**config.mk**
```make
export PLATFORM = asap7
export DESIGN_NAME = core_memory_arbiter
export DESIGN_NICKNAME = d
export VERILOG_FILES = /design/src/rtl/core_memory_arbiter_pkg.sv /design/src/rtl/memory_timeout_counter.sv /design/src/rtl/core_memory_arbiter.sv
export SDC_FILE = /design/constraint.sdc
export NUM_CORES = 1
export LEC_CHECK = 0
export BUFFER_PORTS_ARGS = -buffer_cell BUFx2_ASAP7_75t_R
export CORE_ASPECT_RATIO = 0.7
export CORE_UTILIZATION = 46
export CORNER = TC
export CTS_CLUSTER_DIAMETER = 40
export DETAILED_ROUTE_END_ITERATION = 8
export PLACE_DENSITY = 0.89
export SKIP_LAST_GASP = 1
export SLEW_MARGIN = 0
export SYNTH_ARGS = -nofsm -noshare
export SYNTH_HDL_FRONTEND = slang
export SYNTH_HIERARCHICAL = 1
export SYNTH_MINIMUM_KEEP_SIZE = 0
export SYNTH_SLANG_ARGS = --single-unit
```
**constraint.sdc**
```tcl
# times in ps, capacitances in fF
create_clock -name clk -period 510 [get_ports clk]
set_clock_uncertainty 5 [all_clocks]
set_input_delay 102 -clock clk [delete_from_list [all_inputs] [get_ports clk]]
set_output_delay 102 -clock clk [all_outputs]
set_load 0.5 [all_outputs]
```
**src/rtl/core_memory_arbiter_pkg.sv**
```systemverilog
// Shared types and constants for the core memory arbiter.
package core_memory_arbiter_pkg;

  typedef enum logic [1:0] {
    StIdle       = 2'd0,
    StGrantFetch = 2'd1,
    StGrantData  = 2'd2
  } arb_state_e;

  localparam logic ReqFetch = 1'b0;
  localparam logic ReqData  = 1'b1;

  localparam int unsigned CounterWidth = 16;

endpackage

```
**src/rtl/memory_timeout_counter.sv**
```systemverilog
// Watchdog for a granted bus access: expires on the limit-th consecutive enabled cycle.
// A limit of zero never expires.
module memory_timeout_counter
  import core_memory_arbiter_pkg::*;
(
  input  logic                    clk,
  input  logic                    rst,
  input  logic                    enable,
  input  logic                    clear,
  input  logic [CounterWidth-1:0] limit,
  output logic                    expired
);

  logic [CounterWidth-1:0] count_q, count_d;

  // count_q holds the number of earlier busy cycles, so the limit-th one fires.
  assign expired = enable && (limit != '0) && (count_q == limit - 1'b1);

  always_comb begin
    count_d = count_q;
    if (clear) begin
      count_d = '0;
    end else if (enable && (limit != '0) && !expired) begin
      count_d = count_q + 1'b1;
    end
  end

  always_ff @(posedge clk) begin
    if (rst) begin
      count_q <= '0;
    end else begin
      count_q <= count_d;
    end
  end

endmodule

```
**src/rtl/core_memory_arbiter.sv**
```systemverilog
// Arbitrates the single external memory bus between instruction fetch and load/store.
// Define ARBITER_ROUND_ROBIN_EN for round-robin tie-break instead of data-first priority.
module core_memory_arbiter
  import core_memory_arbiter_pkg::*;
#(
  parameter int unsigned TIMEOUT_CYCLES = 0
) (
  input  logic        clk,
  input  logic        rst,

  input  logic [31:0] fetch_memoryAddress,
  input  logic        fetch_memoryReadEnable,
  output logic [31:0] fetch_memoryDataRead,
  output logic        fetch_memoryBusy,
  output logic        fetch_memoryAccessFault,
  output logic        fetch_addressBreakpoint,

  input  logic [31:0] data_memoryAddress,
  input  logic [3:0]  data_memoryByteSelect,
  input  logic        data_memoryWriteEnable,
  input  logic        data_memoryReadEnable,
  input  logic [31:0] data_memoryDataWrite,
  output logic [31:0] data_memoryDataRead,
  output logic        data_memoryBusy,
  output logic        data_memoryAccessFault,
  output logic        data_addressBreakpoint,

  output logic [31:0] external_memoryAddress,
  output logic [3:0]  external_memoryByteSelect,
  output logic        external_memoryWriteEnable,
  output logic        external_memoryReadEnable,
  output logic [31:0] external_memoryDataWrite,
  input  logic [31:0] external_memoryDataRead,
  input  logic        external_memoryBusy,
  input  logic        external_memoryAccessFault,
  input  logic        external_addressBreakpoint
);

  localparam logic [CounterWidth-1:0] TimeoutLimit = CounterWidth'(TIMEOUT_CYCLES);

  arb_state_e state_q, state_d;

  logic fetch_req, data_req;
  logic ext_en, complete, timeout_expired;
  logic fetch_complete, data_complete;
  logic tie_to_fetch;

  assign fetch_req = fetch_memoryReadEnable;
  assign data_req  = data_memoryReadEnable | data_memoryWriteEnable;

`ifdef ARBITER_ROUND_ROBIN_EN
  logic last_served_q;

  assign tie_to_fetch = (last_served_q == ReqData);

  always_ff @(posedge clk) begin
    if (rst) begin
      last_served_q <= ReqData;
    end else if (complete) begin
      last_served_q <= (state_q == StGrantData) ? ReqData : ReqFetch;
    end
  end
`else
  assign tie_to_fetch = 1'b0;
`endif

  // Bus request mux; enables follow the live request so withdrawal or reset drops them at once.
  always_comb begin
    external_memoryAddress     = '0;
    external_memoryByteSelect  = '0;
    external_memoryWriteEnable = 1'b0;
    external_memoryReadEnable  = 1'b0;
    external_memoryDataWrite   = '0;
    if (!rst) begin
      case (state_q)
        StGrantData: begin
          external_memoryAddress     = data_memoryAddress;
          external_memoryByteSelect  = data_memoryByteSelect;
          external_memoryWriteEnable = data_memoryWriteEnable;
          external_memoryReadEnable  = data_memoryReadEnable;
          external_memoryDataWrite   = data_memoryDataWrite;
        end
        StGrantFetch: begin
          external_memoryAddress    = fetch_memoryAddress;
          external_memoryByteSelect = 4'hF;
          external_memoryReadEnable = fetch_req;
        end
        default: ;
      endcase
    end
  end

  assign ext_en         = external_memoryReadEnable | external_memoryWriteEnable;
  assign complete       = ext_en & (~external_memoryBusy | timeout_expired);
  assign fetch_complete = complete & (state_q == StGrantFetch);
  assign data_complete  = complete & (state_q == StGrantData);

  memory_timeout_counter u_timeout (
    .clk     (clk),
    .rst     (rst),
    .enable  (ext_en & external_memoryBusy),
    .clear   (state_d != state_q),
    .limit   (TimeoutLimit),
    .expired (timeout_expired)
  );

  // A timed-out access returns a fault with no data and no breakpoint.
  always_comb begin
    fetch_memoryDataRead    = (fetch_complete && !timeout_expired) ? external_memoryDataRead : '0;
    fetch_memoryAccessFault = fetch_complete & (timeout_expired | external_memoryAccessFault);
    fetch_addressBreakpoint = fetch_complete & ~timeout_expired & external_addressBreakpoint;
    fetch_memoryBusy        = fetch_req & ~fetch_complete;
    data_memoryDataRead     = (data_complete && !timeout_expired) ? external_memoryDataRead : '0;
    data_memoryAccessFault  = data_complete & (timeout_expired | external_memoryAccessFault);
    data_addressBreakpoint  = data_complete & ~timeout_expired & external_addressBreakpoint;
    data_memoryBusy         = data_req & ~data_complete;
  end

  always_comb begin
    state_d = state_q;
    case (state_q)
      StIdle: begin
        if (data_req && !(fetch_req && tie_to_fetch)) begin
          state_d = StGrantData;
        end else if (fetch_req) begin
          state_d = StGrantFetch;
        end
      end
      StGrantFetch: if (complete || !fetch_req) state_d = StIdle;
      StGrantData:  if (complete || !data_req) state_d = StIdle;
      default:      state_d = StIdle;
    endcase
  end

  always_ff @(posedge clk) begin
    if (rst) begin
      state_q <= StIdle;
    end else begin
      state_q <= state_d;
    end
  end

endmodule

```
==> impl_results.md, run 1 <==
- Fraction of the mapped netlist area in simple logic gates: 46.8%
- DRC Markers: 0
- Critical path's top delay family: simple AND/OR/NAND/NOR gates
- Reg2Reg Capture Point: u_timeout/count_q[12]
- Top sig layer: M5
- Grt ovf: 0
- Wirelength per Cell: 2.17 um
- Dpl cell area: 66.8 um^2
- # setup viols final: 0
- Crit-path cells: INVx4, AND3x2, AND4x2, AND2x2, BUFx2
- Routed WL: 1670 um
- Asr flop ratio synth: 0%
- Post-synthesis cell type count: 41
- Critical path arrival: 334 ps
- Critical-path top delay cell: AND4x2
- Compound-Gate Fraction of Synth Area: 23.0%
- Yosys top cell area share: 18.1%
- Final setup margin: 69.2 ps
- DP HPWL: 1460 um
- FMAX: 2270 MHz
- Crit Path Class: reg -> out
- IO Port Bufs: 279
- Cell accounting for the most synthesized area: AND2x2
- Sequential share of the synthesized area: 11.7%
- Worst path bufs/invs: 2
- Vias per std cell: 6.71
- Setup crit start kind: flip-flop
- Sink Count: 18
- Period utilization: 86.4%
- Worst R2R Setup Slack: 199 ps
- CTS hold repair buffers: 0
- Number of global-route vias before repair: 4788
- XOR/XNOR Fraction of Synth Area: 8.94%
- Status: completed
- Maximum VDD drop: 0.932 mV
- Reg-to-Reg Start: state_q[1]
- Post-route ant nets: 0
- Die width: 13.8 um
- Die area: 142 um^2
- Mean Syn Cell Area: 0.113 um^2
- Top FF cell, synth: DFFHQNx1
- DR pass1 iterations: 4
- M4 wire length: 280 um
- Critical Path Max Stage Delay: 84 ps
- Num CTS Buffers: 3
- GRT Util Overall: 13.5%
- Antenna Diode Count: 0
- Setup TNS: 0 ps
- Clock slew at reported path FFs: 20 ps
- CP Capture Type: output pin
- IO Pins: 280
- Layout cell share with drive strength beyond 1: 64.2%
- Most instantiated library cell after synthesis: AND2x2
- Largest net degree at the start of global routing: 64
- Core Area: 95.4 um^2
- Fin nets: 854
- WHS Endpoint: u_timeout/count_q[9]
- Row count: 30
- R2R cell count: 7
- Synthesized flop and latch total: 18
- Post CTS Setup Buffer Count: 0
- Fin. Hold Viols: 0
- Die Y: 10.3 um
- Syn Inst Count: 397
- DRT M2 WL: 521 um
- WP depth: 5
- Fin area: 67.1 um^2
- Most frequent cells after synthesis: AND2x2, AO22x1, INVx1
- Clk Latency, worst-skew pair: 50 ps
- PD cells: 1900 nW/um^2
- M3 wire length: 700 um
- Fin util: 70.4%
- Drt first-iter violations: 124
- CTS H-tree depth: 1
- Worst Hold Depth: 1
- Largest family of logic cells by synthesized area: simple AND/OR/NAND/NOR gates
- Filler cell count: 498
- Vias: 5178
- Total leakage power: 71.5 nW
- Area growth, synth to finish: 49.7%
- Rel. slew slack: 52.0%
- Crit path from: state_q[1]
- Slew at the pin closest to its max-slew limit: 154 ps
- Worst slack at placement: 79.8 ps
- Min-delay src: u_timeout/count_q[9]
- RSZ-0062 raised after global routing: false
- Synth area leaders: AND2x2, DFFHQNx1, AO22x1, XNOR2x2, OR3x1
- Yosys synthesis warning count: 33
- Worst EP required: 403 ps
- Adder-Cell Fraction of Synth Area: 0%
- CTS root buffer: BUFx4
- Hold Slack: 64.3 ps
- Mapped Area: 44.8 um^2
- Starting Density: 47.0%
- Critical path peak fanout: 29
- Final RePlAce weighted congestion: 0.675
- Global-route wire length before repair: 2420 um
- CTS tree: done
- Clock buffer depth: 2
- Final Critical Period: 441 ps
- Max-cap violations: 0
- Fin. max-slew vios: 0
- Post-CTS Resized: 0
- Hold crit path type: reg -> reg
[where the power goes]
part           internal [mW]  switching [mW]  total, mW
logic                 0.0357          0.0264     0.0622
registers             0.0419        0.000548     0.0425
clock network         0.0107          0.0124     0.0231
[through the flow]
step	instances	power (mW)
after global placement	769	0.104
final	772	0.128
after global routing	772	0.132
after detailed placement	769	0.105
after CTS	772	0.127
after floorplan	457	0.0761
[flip-flops by register name, indices dropped and copies added (netlist names)]
name and flops:
state_q 2, u_timeout/count_q 16
[placed cells by master, fill, tap and decap left out, types with 2 or more instances in the layout]
cell and n:
AO32x1 2, OR2x2 7, AO22x1 32, NAND2x1 9, AND3x1 9, OA211x2 6
AO31x2 2, AND4x1 11, OR4x1 9, XOR2x2 11, AOI21x1 4, OA31x2 3
AO21x1 14, AND2x4 10, AND4x2 2, OR3x1 21, BUFx4 3, NOR3x1 10
BUFx2 279, OA21x2 12, AND3x2 8, BUFx3 2, AND5x1 3, AND2x2 93
OR5x1 8, INVx1 25, DFFHQNx1 18, XNOR2x2 14, NOR2x1 9, TIELOx1 61
OAI21x1 7
[per-layer routing]
| layer | up-vias | GRT usage [%] |
|---|---|---|
| M2 | 2541 | 26.8 |
| M5 | 0 | 6.02 |
| M6 | 0 | 0 |
| M1 | 1964 | - |
| M4 | 172 | 7.89 |
| M7 | - | 0 |
| M3 | 501 | 25.5 |
[area by class of cell]
cell class / count / area [um^2] / share of cell area [%]
multi-input combinational: 322 / 35.3 / 52.6
clock buffer: 3 / 0.306 / 0.456
timing repair buffer: 282 / 20.7 / 30.8
inverter: 26 / 1.18 / 1.76
tap: 60 / 1.75 / 2.61
sequential: 18 / 5.25 / 7.82
tie: 61 / 2.67 / 3.98
[worst max path at each step]
| stage | slack [ps] | to |
|---|---|---|
| 4_1_cts | 74 | data_memoryDataRead[16] |
| 5_1_grt | 59 | data_memoryDataRead[4] |
| 3_3_place_gp | 84 | data_memoryDataRead[1] |
| 3_5_place_dp | 80 | data_memoryDataRead[17] |
| 2_1_floorplan | 149 | data_memoryDataRead[19] |
| 6_report | 69 | data_memoryDataRead[3] |
[logic make-up after synthesis]
group / Yosys count
flops: 18
buf+inv: 56
compound gates: 84
xor+xnor: 25
other cells: 1
simple gates: 213
(Power assumes the default switching activity.)
==> run 2, diff against run 1 <==
--- a/config.mk
+++ b/config.mk
@@ -12,8 +12,9 @@
 export CTS_CLUSTER_DIAMETER = 40
 export DETAILED_ROUTE_END_ITERATION = 8
 export PLACE_DENSITY = 0.89
+export RECOVER_POWER = 25
 export SKIP_LAST_GASP = 1
-export SLEW_MARGIN = 0
+export SLEW_MARGIN = 20
 export SYNTH_ARGS = -nofsm -noshare
 export SYNTH_HDL_FRONTEND = slang
 export SYNTH_HIERARCHICAL = 1
==> impl_results.md, run 2 (synthesized netlist as in run 1, its figures left out) <==
- Critical path peak fanout: 29 (unchanged)
- Worst Hold Depth: 1 (unchanged)
- Most common cell after layout, fill and taps aside: BUFx2
- Core Area: 95.4 um^2 (unchanged)
- Wirelength per Cell: 2.17 um (unchanged)
- Critical path arrival: 354 ps (+20 ps)
- Final Critical Period: 461 ps (+20.1 ps)
- Max-cap violations: 0 (unchanged)
- Filler cell count: 500 (+0.40%)
- Row count: 30 (unchanged)
- CTS H-tree depth: 1 (unchanged)
- Post-route ant nets: 0 (unchanged)
- Vias per std cell: 6.70 (about the same)
- Area growth, synth to finish: 49.5%
- Worst R2R Setup Slack: 180 ps (-19 ps)
- Slew at the pin closest to its max-slew limit: 154 ps (-0.000931 ps)
- DR pass1 iterations: 4 (unchanged)
- CTS tree: done
- Final RePlAce weighted congestion: 0.675 (unchanged)
- DRC Markers: 0 (unchanged)
- Period utilization: 90.4% (+3.9 points)
- Final setup margin: 49.1 ps (-20.1 ps)
- Hold crit path type: reg -> reg
- Routed WL: 1670 um (unchanged)
- IO Pins: 280 (unchanged)
- Largest regs: u_timeout/count_q: 16 flops, state_q: 2 flops
- Global-route wire length before repair: 2420 um (unchanged)
- Vias: 5176 (-0.039%)
- Dpl cell area: 66.8 um^2 (unchanged)
- CTS root buffer: BUFx4
- Clk Latency, worst-skew pair: 50 ps (about the same)
- CTS hold repair buffers: 0 (unchanged)
- Rel. slew slack: 52.0% (about the same)
- Setup TNS: 0 ps (unchanged)
- Hold Slack: 64.3 ps (unchanged)
- Layout cell share with drive strength beyond 1: 63.9% (-0.28 points)
- PD cells: 1900 nW/um^2 (about the same)
- IO Port Bufs: 279 (unchanged)
- Power Total: 0.128 mW (-0.20%)
- Fin. max-slew vios: 0 (unchanged)
- Most frequent cells in the layout: BUFx2, AND2x2, TIELOx1, AO22x1, INVx1
- Crit Path Class: reg -> out
- Largest register FFs: 16 (unchanged)
- Antenna Diode Count: 0 (unchanged)
- Clock slew at reported path FFs: 20 ps (about the same)
- Num CTS Buffers: 3 (unchanged)
- Status: completed
- FMAX: 2170 MHz (-4.4%)
- CP Capture Type: output pin
- Starting Density: 47.0% (unchanged)
- Post CTS Setup Buffer Count: 0 (unchanged)
- RSZ-0062 raised after global routing: false
- Drt first-iter violations: 124 (unchanged)
- GRT Util Overall: 13.5% (unchanged)
- Die area: 142 um^2 (unchanged)
- Total leakage power: 71.2 nW (-0.35%)
- Maximum VDD drop: 0.932 mV (about the same)
- Largest net degree at the start of global routing: 64 (unchanged)
- R2R cell count: 7 (unchanged)
- Die Y: 10.3 um (unchanged)
- Post-CTS Resized: 0 (unchanged)
- Sink Count: 18 (unchanged)
- Fin. Hold Viols: 0 (unchanged)
- Worst slack at placement: 79.8 ps (unchanged)
- Number of global-route vias before repair: 4788 (unchanged)
- Worst EP required: 403 ps (about the same)
- Fin nets: 854 (unchanged)
- Die width: 13.8 um (unchanged)
- Fin area: 67.0 um^2 (-0.13%)
- Clock buffer depth: 2 (unchanged)
- Reg with most FFs: u_timeout/count_q
- # setup viols final: 0 (unchanged)
- DP HPWL: 1460 um (unchanged)
- Setup crit start kind: flip-flop
- Grt ovf: 0 (unchanged)
## run 2: per-layer routing
| layer | global-route usage [%] | part of all wire (%) | up-vias | wire length, um |
|---|---|---|---|---|
| M6 | 0 | 0 | 0 | 0 |
| M5 | 6.02 | 10 | 0 | 170 |
| M7 | 0 | 0 | - | 0 |
| M2 | 26.8 | 31 | 2539 | 521 |
| M3 | 25.5 | 42 | 501 | 700 |
| M1 | - | - | 1964 | - |
| M4 | 7.89 | 17 | 172 | 280 |
## run 2: where the power goes
part,switching (mW),internal (mW)
clock network,0.0124,0.0107
registers,0.000418,0.0419
logic,0.0264,0.0356
total,0.0392,0.0883
## run 2: final cells by class
type | instances | area (um^2) | share of cell area, %
sequential | 18 | 5.25 | 7.83
tie | 61 | 2.67 | 3.98
multi-input combinational | 322 | 35.3 | 52.6
tap | 60 | 1.75 | 2.61
timing repair buffer | 282 | 20.6 | 30.8
inverter | 26 | 1.14 | 1.70
clock buffer | 3 | 0.306 | 0.457
## run 2: worst paths after layout
check,endpoint,from
hold / removal,u_timeout/count_q[9],u_timeout/count_q[9]
hold reg to reg,u_timeout/count_q[9],u_timeout/count_q[9]
setup / recovery,data_memoryDataRead[3],state_q[1]
setup reg to reg,u_timeout/count_q[12],state_q[1]
## run 2: stage by stage
step / util (%) / cells
floorplan: - / 457
global placement: 70.1 / 769
detailed placement: 70.1 / 769
CTS: 70.4 / 772
global route: 70.3 / 772
finish: 70.3 / 772
## run 2: critical path, cell delays in order (launching register included)
cell and delay [ps]:
DFFHQNx1 66, INVx1 42, AND3x1 43, AND4x2 86
AND2x2 39, BUFx2 18
==> run 3, diff against run 2 <==
--- a/config.mk
+++ b/config.mk
@@ -5,9 +5,10 @@
 export SDC_FILE = /design/constraint.sdc
 export NUM_CORES = 1
 export LEC_CHECK = 0
+export ABC_AREA = 1
 export BUFFER_PORTS_ARGS = -buffer_cell BUFx2_ASAP7_75t_R
 export CORE_ASPECT_RATIO = 0.7
-export CORE_UTILIZATION = 46
+export CORE_UTILIZATION = 49
 export CORNER = TC
 export CTS_CLUSTER_DIAMETER = 40
 export DETAILED_ROUTE_END_ITERATION = 8
==> impl_results.md, run 3 <==
- Yosys synthesis warning count: 33 (unchanged)
- PD cells: 2000 nW/um^2 (+5.0%)
- Most common cell after layout, fill and taps aside: BUFx2
- Number of global-route vias before repair: 5364 (+12%)
- CTS H-tree depth: 1 (unchanged)
- Fin. max-slew vios: 0 (unchanged)
- Asr flop ratio synth: 0% (unchanged)
- Drt first-iter violations: 151 (+22%)
- Critical path's top delay family: simple AND/OR/NAND/NOR gates
- Setup TNS: 0 ps (unchanged)
- Worst EP required: 403 ps (about the same)
- Grt ovf: 0 (unchanged)
- IO Port Bufs: 279 (unchanged)
- Clock slew at reported path FFs: 22 ps (+2 ps)
- RSZ-0062 raised after global routing: false
- Post CTS Setup Buffer Count: 0 (unchanged)
- Clock buffer depth: 2 (unchanged)
- Largest net degree at the start of global routing: 67 (+4.7%)
- Total leakage power: 72.0 nW (+1.1%)
- FMAX: 2040 MHz (-6.1%)
- Layout cell share with drive strength beyond 1: 48.6% (-15 points)
- CTS tree: done
- Reg area: 5.25 um^2 (unchanged)
- Status: completed
- Hold crit path type: in -> reg
- Sink Count: 18 (unchanged)
- DRC Markers: 0 (unchanged)
- Max-cap violations: 0 (unchanged)
- Critical path peak fanout: 33 (+14%)
- Critical Path Max Stage Delay: 81 ps (-5 ps)
- Wirelength per Cell: 2.09 um (-3.4%)
- Filler cell count: 570 (+14%)
- Period utilization: 96.3% (+5.9 points)
- Largest family of logic cells by synthesized area: simple AND/OR/NAND/NOR gates
- Synthesized flop and latch total: 18 (unchanged)
- Fin. Hold Viols: 0 (unchanged)
- Die area: 158 um^2 (+12%)
- Mean Syn Cell Area: 0.109 um^2 (-3.9%)
- Antenna Diode Count: 0 (unchanged)
- Worst R2R Setup Slack: 119 ps (-61 ps)
- Worst path bufs/invs: 3 (+1)
- Crit-path cells: INVx2, NAND3x1, NAND2x1, AOI21x1, NOR2x2, NAND3x2, BUFx6f, NOR2x1, BUFx2
- Top FF cell, synth: DFFHQNx1
- Most instantiated library cell after synthesis: INVx1
- Core Area: 109 um^2 (+14%)
- Post-synthesis cell type count: 32 (-22%)
- Clk Latency, worst-skew pair: 52 ps (about the same)
- Syn Inst Count: 503 (+27%)
- Area growth, synth to finish: 40.3%
- Compound-Gate Fraction of Synth Area: 17.5% (-5.5 points)
- Largest regs: u_timeout/count_q: 16 flops, state_q: 2 flops
- Global-route wire length before repair: 2770 um (+14%)
- Post-CTS Resized: 0 (unchanged)
- Slew at the pin closest to its max-slew limit: 226 ps (+72.1 ps)
- Final RePlAce weighted congestion: 0.657 (-2.8%)
- DP HPWL: 1620 um (+11%)
- Adder-Cell Fraction of Synth Area: 0% (unchanged)
- Critical-path top delay cell: DFFHQNx1
- Starting Density: 50.2% (+3.2 points)
- XOR/XNOR Fraction of Synth Area: 10.3% (+1.4 points)
- Synth area leaders: NOR2x2, NAND2x1, NOR2x1, DFFHQNx1, XOR2x2
- IO Pins: 280 (unchanged)
- Vias per std cell: 6.42 (-4.3%)
- # setup viols final: 0 (unchanged)
- Final Critical Period: 491 ps (+30.1 ps)
- Crit Path Class: reg -> out
- Die Y: 10.8 um (+5.6%)
- Fraction of the mapped netlist area in simple logic gates: 49.7% (+2.9 points)
- CP Capture Type: output pin
- Worst slack at placement: 42.9 ps (-36.9 ps)
- Area of the multi-input gates: 42.3 um^2 (+20%)
- CTS hold repair buffers: 0 (unchanged)
- Fin nets: 952 (+11%)
- Vias: 5616 (+8.5%)
- DR pass1 iterations: 4 (unchanged)
- Row count: 32 (+6.7%)
- Critical path arrival: 384 ps (+30 ps)
- Rel. slew slack: 29.5% (-23 points)
- Most frequent cells after synthesis: INVx1, NAND2x1, NOR2x1
- Largest register FFs: 16 (unchanged)
- Most frequent cells in the layout: BUFx2, INVx1, NAND2x1, NOR2x1, TIELOx1
- CTS root buffer: BUFx4
- Sequential share of the synthesized area: 9.61% (-2.1 points)
- Cell accounting for the most synthesized area: NOR2x2
- Setup crit start kind: flip-flop
- Routed WL: 1830 um (+9.5%)
- Die width: 14.6 um (+5.9%)
- Reg with most FFs: u_timeout/count_q
- Mapped Area: 54.6 um^2 (+22%)
- Final setup margin: 19.0 ps (-30.1 ps)
- Maximum VDD drop: 1.20 mV (+29%)
- Num CTS Buffers: 3 (unchanged)
- GRT Util Overall: 13.6% (+0.075 points)
- Post-route ant nets: 0 (unchanged)
- Yosys top cell area share: 12.3% (-5.9 points)
run 3: cell count changes in the layout (fill, tap and decap cells not counted), moves of 11 or more:
| cell | delta |
|---|---|
| AND2x2 | -83 |
| NOR2x1 | +55 |
| NOR2x2 | +45 |
| INVx1 | +54 |
| AO32x1 | +30 |
| AND4x1 | -11 |
| AOI21x1 | +24 |
| XOR2x2 | +18 |
| OR3x1 | -16 |
| AND3x1 | +26 |
| NAND2x1 | +55 |
| TIELOx1 | -14 |
| AO22x1 | -32 |
run 3: layer usage:
layer	up-vias	share of wire (%)	track usage, %	wire length [um]
M1	2179	-	-	-
M2	2792	29	25.2	526
M3	462	48	28.5	887
M4	183	14	5.90	257
M5	0	8.8	6.50	161
M6	0	0	0	0
M7	-	0	0	0
run 3: worst reg2reg max path, delay by kind of cell (launching register included):
| family | cells | stage delay, ps |
|---|---|---|
| buffers and inverters | 2 | 97 |
| AND/OR/NAND/NOR | 5 | 108 |
| flip-flops | 1 | 81 |
| AO/OA/AOI/OAI | 3 | 85 |
run 3: cell type report:
cell class                      count  area share [%]
Multi-Input combinational cell    374            55.2
Timing Repair Buffer              285            27.4
Sequential cell                    18            6.85
Inverter                           83            4.85
Tie cell                           47            2.68
Tap cell                           64            2.44
Clock buffer                        4           0.552
run 3: where the power goes:
group          switching (mW)  internal, mW
registers            0.000692        0.0420
logic                  0.0446        0.0376
clock network          0.0139        0.0142
total                  0.0593        0.0938
run 3: logic make-up after synthesis:
group	after synthesis
AO/OA/AOI/OAI	84
XOR/XNOR	35
buffers and inverters	110
flip-flops	18
other	1
AND/OR/NAND/NOR	255
run 3: stage by stage:
step,power [mW],hold WS [ps],std cells,utilization (%),area [um^2]
6_report,0.153,59.9,875,70.5,76.6
5_1_grt,0.158,60.0,875,70.5,76.6
4_1_cts,0.152,62.9,875,70.5,76.7
3_5_place_dp,0.125,79.9,871,70.1,76.3
3_3_place_gp,0.124,78.1,871,70.1,76.3
2_1_floorplan,0.0953,74.8,549,-,56.6
run 3: path summary, 6_finish.rpt:
kind | start | to | cells after the start
setup / recovery | state_q[0] | data_memoryDataRead[2] | 9
hold / removal | rst | state_q[0] | 2
setup reg to reg | state_q[0] | u_timeout/count_q[4] | 10
hold reg to reg | u_timeout/count_q[15] | u_timeout/count_q[15] | 3
